File: config.mk
export PLATFORM = asap7
export DESIGN_NAME = counter
export DESIGN_NICKNAME = d
export VERILOG_FILES = /design/src/rtl/counter_pkg.sv /design/src/rtl/counter.sv
export SDC_FILE = /design/constraint.sdc
export NUM_CORES = 1
export LEC_CHECK = 0
export BUFFER_PORTS_ARGS = -buffer_cell BUFx4_ASAP7_75t_R
export CAP_MARGIN = 20
export CORE_AREA = 1 1 5.1 5.3
export CORNER = WC
export DETAILED_ROUTE_END_ITERATION = 10
export DIE_AREA = 0 0 6.1 6.3
export GPL_TIMING_DRIVEN = 1
export PLACE_DENSITY = 0.46
export SYNTH_ARGS = -nofsm -noshare
export SYNTH_HDL_FRONTEND = slang
export SYNTH_SLANG_ARGS = --single-unit
File: constraint.sdc
# times in ps, capacitances in fF
create_clock -name clk -period 500 [get_ports clk]
set_input_delay 50 -clock clk [delete_from_list [all_inputs] [get_ports clk]]
set_output_delay 50 -clock clk [all_outputs]
set_load 1 [all_outputs]
File: src/rtl/counter_pkg.sv
// Shared constants and helpers for the counter block.
package counter_pkg;

  localparam int unsigned DEFAULT_WIDTH = 32'd4;

  // Largest value representable in `width` bits, saturating at 32 bits.
  function automatic logic [31:0] default_max_count(input int unsigned width);
    if (width >= 32'd32) begin
      return 32'hFFFF_FFFF;
    end else begin
      return (32'd1 << width) - 32'd1;
    end
  endfunction

endpackage

File: src/rtl/counter.sv
// Synchronous up-counter with programmable wrap value and synchronous active-low reset.
// Optional terminal-count flag output tc is built when COUNTER_TC_EN is defined.
module counter
  import counter_pkg::*;
#(
  parameter int unsigned WIDTH     = DEFAULT_WIDTH,
  parameter logic [31:0] MAX_COUNT = default_max_count(WIDTH)
) (
  input  logic             clk,
  input  logic             rst,
  input  logic             enable,
  output logic [WIDTH-1:0] out
`ifdef COUNTER_TC_EN
  ,
  output logic             tc
`endif
);

  generate
    if ((WIDTH < 32'd1) || (WIDTH > 32'd32)) begin : g_bad_width
      $error("counter: WIDTH must be in 1..32");
    end else if ((MAX_COUNT < 32'd1) || (MAX_COUNT > default_max_count(WIDTH))) begin : g_bad_max
      $error("counter: MAX_COUNT must be in 1..2**WIDTH-1");
    end else begin : g_ok
    end
  endgenerate

  localparam logic [WIDTH-1:0] MAX_W = MAX_COUNT[WIDTH-1:0];
  localparam logic [WIDTH-1:0] ONE_W = WIDTH'(1);

  logic [WIDTH-1:0] count_r;
  logic [WIDTH-1:0] next_s;

  // Next-count logic; >= keeps an out-of-range value from ever counting upward.
  always_comb begin
    next_s = count_r;
    if (enable) begin
      if (count_r >= MAX_W) begin
        next_s = {WIDTH{1'b0}};
      end else begin
        next_s = count_r + ONE_W;
      end
    end else begin
      next_s = count_r;
    end
  end

  // Count register with synchronous reset taking priority over counting.
  always_ff @(posedge clk) begin
    if (!rst) begin
      count_r <= {WIDTH{1'b0}};
    end else begin
      count_r <= next_s;
    end
  end

  assign out = count_r;

`ifdef COUNTER_TC_EN
  assign tc = (count_r == MAX_W) && enable && rst;
`endif

endmodule

==> metrics.cfg, run 1 <==
[setup_path]
cp_slowest_cell = DFFHQNx1
path_cells = INVx3 -> BUFx4
critPathRequiredTime_ps = 450
crit_cells = 2
r2r_cells = 3
crit_family = flip-flops
crit_buf_inv = 2
path_class = register to primary output
crit_fanout = 5
cp_data_arrival_time_ps = 231
slowest_delay_ps = 108
crit_path_end_kind = primary output
r2r_slack_ps = 264
cp-start-kind = register

[drt]
vias_per_cell = 3.433
post-route-drc-count = 0
vias = 206
totalWireLength_um = 47
wl_per_cell_um = 0.7833
wl_m3_um = 14
drtAntennaViolNets = 0
drt-initial-drc-count = 10
first_pass_iters = 2
dr_wl_m4_um = 9
wl_m2_um = 22

[timing]
drv_slew = 0
tns_ps = 0
skew_ps = 1.710
max_freq_mhz = 3558
setup_viol = 0
min_period_ps = 281.1
worst_pin_slew_ps = 90.45
period_share_pct = 56.22
slew_headroom_pct = 71.73
rsz0062_at_grt = no
finalHoldViolCount = 0

[placed_design]
dp_hpwl_um = 40.40
buffer_ports.inserted = 6
gp_congestion = 0.4621
placed_area_um2 = 4.578

[floorplanning]
start_util_pct = 18.85
die_h_um = 6.300
io-pin-count = 7
dieArea_um2 = 38.43
die_w_um = 6.100
rows = 15
core_area_um2 = 16.40

[synthesis]
synthAdderAreaFrac_pct = 0
yosysSeqAreaShare_pct = 37.74
synth_compound_area_share_pct = 23.58
synth_comb_area_leader = simple AND/OR/NAND/NOR gates
synthCells = 21
synth_xor_area_share_pct = 5.189
synth_seq_cells = 4
avgSynthCellArea_um2 = 0.1472
syn_nets = 24
syn_area_um2 = 3.091
synth-simple-area-share_pct = 23.58
synth_cell_type_count = 12
yosysWarningCount = 1

[clocking]
clock_latency_ps = 50
htree_levels = 1
cts_hold_buf = 0
root_buffer = BUFx2
tritoncts = built
clkSlewWorstSetupHoldPaths_ps = 14
postCtsSetupBuffers = 0
clock_sinks = 4
cts_buffer_depth = 2
cts_made_buffers = 3
cts_resized = 0

[power]
p_seq_share_pct = 45.0
peakVddDrop_v = 0.0006532
pwr-share-clk_pct = 38.9
swShare_pct = 23.70
switchingPower_mw = 0.004563
power_frac_comb_pct = 16.1
powerDensity_nw_per_um2 = 4014
cellLeakagePower_nw = 58.10
intPower_mw = 0.01463

[flow_run]
cap_violations = 0

[global_routing]
grt_usage_pct = 2.094
grt_pass1_wl_um = 89
grt_pass1_vias = 216
overflow = 0
grt_max_degree = 6

[final_layout]
mostFrequentLayoutCell = BUFx4
largest_register_ffs = 4
insertedDiodeCount = 0
drive_above_1_share_pct = 66.67
nFillCells = 92
synthToLayoutAreaGrowth_pct = 55.19
layout_common_cells = 6 x BUFx4, 4 x DFFHQNx1, 3 x INVx3, 3 x BUFx2
nets = 35
final_cell_area_um2 = 4.797

[status]
status = finished clean

[worst_hold_path]
min_path_cells = 2
hold_path.class = primary input to register

==> cell families after synthesis <==
| kind of cell | count (synthesis) |
|---|---|
| buf+inv | 5 |
| simple gates | 6 |
| flops | 4 |
| xor+xnor | 1 |
| compound gates | 5 |
==> power by group through the flow <==
stage	registers, mW	clock network [mW]	logic (mW)
after floorplan	0.00880	0	0.00184
after global placement	0.00884	0	0.00313
after detailed placement	0.00884	0	0.00312
after CTS	0.00867	0.00767	0.00314
after global routing	0.00871	0.00825	0.00328
final	0.00866	0.00749	0.00310
==> final cells by class <==
| cell class | instances | area, um^2 | area share [%] |
|---|---|---|---|
| multi-input combinational | 12 | 1.618 | 33.74 |
| sequential | 4 | 1.166 | 24.32 |
| tap | 30 | 0.8748 | 18.24 |
| timing repair buffer | 6 | 0.6124 | 12.77 |
| inverter | 5 | 0.3062 | 6.383 |
| clock buffer | 3 | 0.2187 | 4.559 |
==> stage by stage <==
stage / cells / hold slack, ps / total power, mW / worst slack, ps / util, %
after floorplan: 21 / 52.86 / 0.01064 / 262.3 / -
after global placement: 57 / 97.11 / 0.01198 / 256.8 / 27.91
after detailed placement: 57 / 96.94 / 0.01196 / 257.2 / 27.91
after CTS: 60 / 42.62 / 0.01948 / 216.6 / 29.24
after global routing: 60 / 40.37 / 0.02024 / 206.7 / 29.24
final: 60 / 42.60 / 0.01925 / 218.9 / 29.24
==> synthesized netlist by cell type <==
master / n / area (um^2)
INVx1: 2 / 0.08748
AND2x2: 1 / 0.08748
OA31x2: 2 / 0.4374
AND5x2: 1 / 0.2916
INVx3: 3 / 0.2187
XNOR2x2: 1 / 0.1604
DFFHQNx1: 4 / 1.166
OA21x2: 2 / 0.2041
OR3x1: 1 / 0.08748
AND3x1: 2 / 0.1750
OR2x2: 1 / 0.08748
AO21x1: 1 / 0.08748
==> path summary, 6_finish.rpt <==
path | from | to
worst max-delay path | out[0] | out[0]
worst min-delay path | rst | out[1]
worst max register to register | out[0] | out[3]
worst min register to register | out[2] | out[2]
==> metal layers <==
metal / share of wire, % / up-vias / GRT usage, %
M1: - / 89 / -
M2: 47 / 98 / 4.273
M3: 30 / 15 / 2.278
M4: 19 / 4 / 2.408
M5: 2.1 / 0 / 1.959
M6: 0 / 0 / 0
M7: 0 / - / 0
(Power assumes the default switching activity.)
==> run 2: changes to the inputs <==
Settings changed: ABC_AREA set to 1.
Clock period 500 ps to 290 ps, I/O delays scaled along.
==> run 2 against run 1 <==
First-iteration DRC count is 90% lower. Total power is 67% higher. Clock skew decreased by 0.60 ps. Via count fell by 3.9%. Core utilization up 0.18 points. Flip-flop and latch count unchanged. Final cell count grew 5.0%. Clock-buffer cell count stayed put. Wire length shrank 11%. Global-route usage is 0.21 points lower. Clock power increased by 72%. Final area grew 0.61%. Critical endpoint unchanged. Largest power group unchanged. Highest routed layer unchanged.
==> metrics.cfg, run 2 <==
[status]
status = finished clean  ; unchanged

[synthesis]
synth_cell_type_count = 12  ; unchanged
synthCells = 24  ; was 21
synth_commonest_cells = 5 x NAND2x1, 4 x DFFHQNx1, 3 x NOR2x2  ; was 4 x DFFHQNx1, 3 x INVx3
synth_seq_cells = 4  ; unchanged
ys.flop_type = DFFHQNx1  ; unchanged
ys_async_sr_fraction_pct = 0  ; unchanged
syn_area_um2 = 3.120  ; was 3.091 um^2
yosys.area.top_type = DFFHQNx1  ; unchanged
avgSynthCellArea_um2 = 0.1300  ; was 0.1472 um^2
synthTopCellsByArea = DFFHQNx1 37%, NAND2x1 14%, NOR2x2 14%, AND3x2 6.5%, AND2x4 4.7%  ; was DFFHQNx1 38%, OA31x2 14%, AND5x2 9.4%, INVx3 7.1%, OA21x2 6.6%
synth_top_area_share_pct = 37.38  ; was 37.74%
syn_nets = 27  ; was 24
yosysSeqAreaShare_pct = 37.38  ; was 37.74%
yosysWarningCount = 1  ; unchanged
yosysMostFrequentCell = NAND2x1  ; was DFFHQNx1

[drt]
drt-initial-drc-count = 1  ; was 10
wl_m2_um = 13  ; was 22 um
vias = 198  ; was 206
totalWireLength_um = 42  ; was 47 um
wl_per_cell_um = 0.6667  ; was 0.7833 um
vias_per_cell = 3.143  ; was 3.433
first_pass_iters = 2  ; unchanged
post-route-drc-count = 0  ; unchanged
drtAntennaViolNets = 0  ; unchanged
dr_wl_m4_um = 2  ; was 9 um
wl_m3_um = 20  ; was 14 um

[worst_hold_path]
hold_path.class = primary input to register  ; unchanged

[final_layout]
drive_above_1_share_pct = 60.61  ; was 66.67%
seqCellArea_um2 = 1.166  ; unchanged
layout_common_cells = 6 x BUFx4, 5 x NAND2x1, 4 x DFFHQNx1  ; was 6 x BUFx4, 4 x DFFHQNx1, 3 x INVx3, 3 x BUFx2
multi_input_area_um2 = 1.662  ; was 1.618 um^2
synthToLayoutAreaGrowth_pct = 54.68  ; was 55.19%
nFillCells = 87  ; was 92
insertedDiodeCount = 0  ; unchanged
largest_register_ffs = 4  ; unchanged
mostFrequentLayoutCell = BUFx4  ; unchanged
nets = 38  ; was 35

[power]
cellLeakagePower_nw = 59.79  ; was 58.10 nW
powerDensity_nw_per_um2 = 6677  ; was 4014 nW/um^2
peakVddDrop_v = 0.001186  ; was 0.0006532 V

[setup_path]
cp_data_arrival_time_ps = 220  ; was 231 ps
crit_fanout = 3  ; was 5
slowest_delay_ps = 108  ; about the same
path_class = register to primary output  ; unchanged
crit_family = flip-flops  ; unchanged
path_cells = INVx4 -> BUFx4  ; was INVx3 -> BUFx4
crit_path_end_kind = primary output  ; unchanged
cp-start-kind = register  ; unchanged
critPathRequiredTime_ps = 261  ; was 450 ps
cp_slowest_cell = DFFHQNx1  ; unchanged
crit_buf_inv = 2  ; unchanged

[global_routing]
overflow = 0  ; unchanged
grt_util_m4_pct = 0.5734  ; was 2.408%
grt_pass1_wl_um = 81  ; was 89 um
grt_use_m2_pct = 3.385  ; was 4.273%
grtUsagem3_pct = 2.685  ; was 2.278%
grt_pass1_vias = 210  ; was 216
grt_max_degree = 5  ; was 6
busiest_layer = M2  ; unchanged
grt_usage_pct = 1.886  ; was 2.094%

[floorplanning]
start_util_pct = 19.02  ; was 18.85%
die_w_um = 6.100  ; unchanged
core_area_um2 = 16.40  ; unchanged
io-pin-count = 7  ; unchanged
die_h_um = 6.300  ; unchanged
rows = 15  ; unchanged
dieArea_um2 = 38.43  ; unchanged

[placed_design]
buffer_ports.inserted = 6  ; unchanged
gp_congestion = 0.4573  ; was 0.4621
dp_hpwl_um = 38.20  ; was 40.40 um
pre_cts_ws_ps = 43.39  ; was 257.2 ps

[clocking]
root_buffer = BUFx2  ; unchanged
cts_resized = 0  ; unchanged
clkSlewWorstSetupHoldPaths_ps = 15  ; was 14 ps
tritoncts = built  ; unchanged
postCtsSetupBuffers = 0  ; unchanged
cts_buffer_depth = 2  ; unchanged
cts_hold_buf = 0  ; unchanged
clock_latency_ps = 49  ; was 50 ps
clock_sinks = 4  ; unchanged
htree_levels = 1  ; unchanged
cts_made_buffers = 3  ; unchanged

[flow_run]
cap_violations = 0  ; unchanged

[timing]
worst_pin_slew_ps = 90.98  ; was 90.45 ps
slew_headroom_pct = 71.57  ; was 71.73%
tns_ps = 0  ; unchanged
finalHoldViolCount = 0  ; unchanged
setup_viol = 0  ; unchanged
drv_slew = 0  ; unchanged
min_period_ps = 249.3
rsz0062_at_grt = no  ; unchanged
skew_ps = 1.115  ; was 1.710 ps
period_share_pct = 85.97
fin_ws_ps = 40.69  ; was 218.9 ps
max_freq_mhz = 4011

[run 2: final timing paths]
check | from | end | slack, ps | depth (start not counted)
min reg2reg | out[3] | out[3] | 108 | 2
min | rst | out[3] | 24 | 3
max | out[0] | out[0] | 41 | 2
max reg2reg | out[0] | out[3] | 51 | 4
[run 2: final cells by class]
type / instances / area share (%)
Multi-Input combinational cell: 15 / 34.44
Sequential cell: 4 / 24.17
Inverter: 5 / 6.042
Tap cell: 30 / 18.13
Timing Repair Buffer: 6 / 12.69
Clock buffer: 3 / 4.532
[run 2: kinds of logic after synthesis]
| logic type | after synthesis | synth area share [%] |
|---|---|---|
| flip-flops | 4 | 37.38 |
| AO/OA/AOI/OAI | 1 | 3.738 |
| AND/OR/NAND/NOR | 14 | 49.53 |
| buffers and inverters | 5 | 9.346 |
[run 2: stage by stage]
step	cells	area [um^2]	hold WS (ps)	utilization, %	power (mW)
global placement	60	4.607	78.14	28.09	0.01967
finish	63	4.826	23.74	29.42	0.03223
detailed placement	60	4.607	78.57	28.09	0.01970
floorplan	24	3.120	31.70	-	0.01771
global route	63	4.826	23.99	29.42	0.03363
CTS	63	4.826	23.65	29.42	0.03247
[run 2: routing by layer]
metal	part of all wire, %	vias up
M5	12	0
M6	0	0
M2	31	90
M4	4.8	8
M1	-	88
M7	0	-
M3	48	12
[run 2: tightest hold or removal path, stage by stage]
cell	delay, ps
BUFx4	38
OAI21x1	14
NOR2x2	11
[run 2: power breakdown]
group / switching, mW / internal, mW
clock network: 0.00479 / 0.00808
logic: 0.00215 / 0.00260
registers: 0.000853 / 0.0137
total: 0.00779 / 0.0244
==> run 3: changes to the inputs <==
Settings changed: PLACE_DENSITY 0.46 to not set, TNS_END_PERCENT set to 100.
==> run 3 against run 2 <==
Global-route usage shrank 0.19 points. Clock power about the same. Final cell count is the same. Core utilization is the same. Die area stayed put. Sequential power is essentially flat. Critical path type unchanged.
==> metrics.cfg, run 3 (synthesis results as in run 2) <==
[status]
status = finished clean  ; unchanged

[timing]
period_share_pct = 86.38  ; was 85.97%
tns_ps = 0  ; unchanged
skew_ps = 1.974  ; was 1.115 ps
rsz0062_at_grt = no  ; unchanged
drv_slew = 0  ; unchanged
min_period_ps = 250.5  ; was 249.3 ps
slew_headroom_pct = 71.40  ; was 71.57%
finalHoldViolCount = 0  ; unchanged
fin_ws_ps = 39.51  ; was 40.69 ps
worst_pin_slew_ps = 91.50  ; was 90.98 ps
whs_ps = 24.56  ; was 23.74 ps
max_freq_mhz = 3992  ; was 4011 MHz
setup_viol = 0  ; unchanged

[drt]
drtAntennaViolNets = 0  ; unchanged
wl_m2_um = 14  ; was 13 um
vias_per_cell = 3.095  ; was 3.143
first_pass_iters = 2  ; unchanged
wl_m3_um = 17  ; was 20 um
totalWireLength_um = 40  ; was 42 um
dr_wl_m4_um = 6  ; was 2 um
post-route-drc-count = 0  ; unchanged
drt-initial-drc-count = 1  ; unchanged
wl_per_cell_um = 0.6349  ; was 0.6667 um
vias = 195  ; was 198

[flow_run]
cap_violations = 0  ; unchanged

[power]
peakVddDrop_v = 0.001394  ; was 0.001186 V
intPower_mw = 0.02438  ; about the same
swShare_pct = 24.30  ; was 24.17%
power_frac_comb_pct = 14.8  ; was 14.9%
switchingPower_mw = 0.007844  ; was 0.007788 mW
p_seq_share_pct = 45.1  ; was 45.2%
powerDensity_nw_per_um2 = 6689  ; was 6677 nW/um^2
pwr-share-clk_pct = 40.1  ; was 40.0%
fin_total_pwr_mw = 0.03228  ; was 0.03223 mW
cellLeakagePower_nw = 59.79  ; unchanged

[final_layout]
nFillCells = 84  ; was 87
drive_above_1_share_pct = 60.61  ; unchanged
insertedDiodeCount = 0  ; unchanged
layout_common_cells = 6 x BUFx4, 5 x NAND2x1, 4 x DFFHQNx1  ; unchanged
nets = 38  ; unchanged
mostFrequentLayoutCell = BUFx4  ; unchanged
synthToLayoutAreaGrowth_pct = 54.68  ; unchanged
largest_register_ffs = 4  ; unchanged

[floorplanning]
core_area_um2 = 16.40  ; unchanged
die_h_um = 6.300  ; unchanged
rows = 15  ; unchanged
dieArea_um2 = 38.43  ; unchanged
io-pin-count = 7  ; unchanged
start_util_pct = 19.02  ; unchanged
die_w_um = 6.100  ; unchanged

[setup_path]
r2r_slack_ps = 50  ; was 51 ps
cp_data_arrival_time_ps = 221  ; was 220 ps
cp-start-kind = register  ; unchanged
path_class = register to primary output  ; unchanged
crit_fanout = 3  ; unchanged
critPathRequiredTime_ps = 261  ; about the same
r2r_cells = 4  ; unchanged
r2r_start = out[0]  ; unchanged
rr_endpoint = out[3]  ; unchanged
crit_path_end_kind = primary output  ; unchanged

[clocking]
clock_sinks = 4  ; unchanged
tritoncts = built  ; unchanged
clock_latency_ps = 50  ; was 49 ps
htree_levels = 1  ; unchanged
clkSlewWorstSetupHoldPaths_ps = 14  ; was 15 ps
postCtsSetupBuffers = 0  ; unchanged
cts_buffer_depth = 2  ; unchanged
cts_resized = 0  ; unchanged
cts_made_buffers = 3  ; unchanged
cts_hold_buf = 0  ; unchanged
root_buffer = BUFx2  ; unchanged

[worst_hold_path]
hold_path.class = primary input to register  ; unchanged
min_path_cells = 3  ; unchanged
min_to = out[3]  ; unchanged
hp-start = rst  ; unchanged

[global_routing]
overflow = 0  ; unchanged
grt_pass1_wl_um = 71  ; was 81 um
grt_usage_pct = 1.693  ; was 1.886%
grt_max_degree = 5  ; unchanged
grt_pass1_vias = 199  ; was 210

[placed_design]
buffer_ports.inserted = 6  ; unchanged
gp_congestion = 0.4573  ; unchanged
dp_hpwl_um = 37.60  ; was 38.20 um
pre_cts_ws_ps = 43.81  ; was 43.39 ps

## run 3: cell counts in the layout (fill, tap and decap cells not counted)
No cell type changed its count.
## run 3: power by group through the flow
stage | Clock (mW) | Combinational [mW] | Sequential (mW)
global placement | 0 | 0.00484 | 0.0149
floorplan | 0 | 0.00292 | 0.0148
global route | 0.0138 | 0.00504 | 0.0146
finish | 0.0129 | 0.00478 | 0.0146
CTS | 0.0132 | 0.00487 | 0.0146
detailed placement | 0 | 0.00486 | 0.0149
## run 3: metrics by stage
step / cells / util [%] / area [um^2]
after floorplan: 24 / - / 3.120
after global placement: 60 / 28.09 / 4.607
after detailed placement: 60 / 28.09 / 4.607
after CTS: 63 / 29.42 / 4.826
after global routing: 63 / 29.42 / 4.826
final: 63 / 29.42 / 4.826
## run 3: per-layer routing
| metal | share of wire (%) | vias up | track usage (%) |
|---|---|---|---|
| M1 | - | 88 | - |
| M2 | 35 | 91 | 2.769 |
| M3 | 43 | 11 | 2.522 |
| M4 | 15 | 5 | 2.752 |
| M5 | 2.5 | 0 | 0.6529 |
| M6 | 0 | 0 | 0 |
| M7 | 0 | - | 0 |
## run 3: how the worst max path moves through the flow
stage	slack, ps	start	end
finish	40	out[0]	out[0]
global route	33	out[0]	out[0]
CTS	38	out[0]	out[0]
detailed placement	44	out[0]	out[3]
global placement	45	out[0]	out[3]
floorplan	52	out[0]	out[3]
## run 3: area by class of cell
class | count | area (um^2) | area share [%]
well taps | 30 | 0.8748 | 18.13
inverters | 5 | 0.2916 | 6.042
clock buffers | 3 | 0.2187 | 4.532
flip-flops and latches | 4 | 1.166 | 24.17
repair buffers | 6 | 0.6124 | 12.69
multi-input cells | 15 | 1.662 | 34.44
## run 3: critical path, stage by stage, from the launching register on
cell and delay, ps:
DFFHQNx1 109, INVx4 20, BUFx4 42
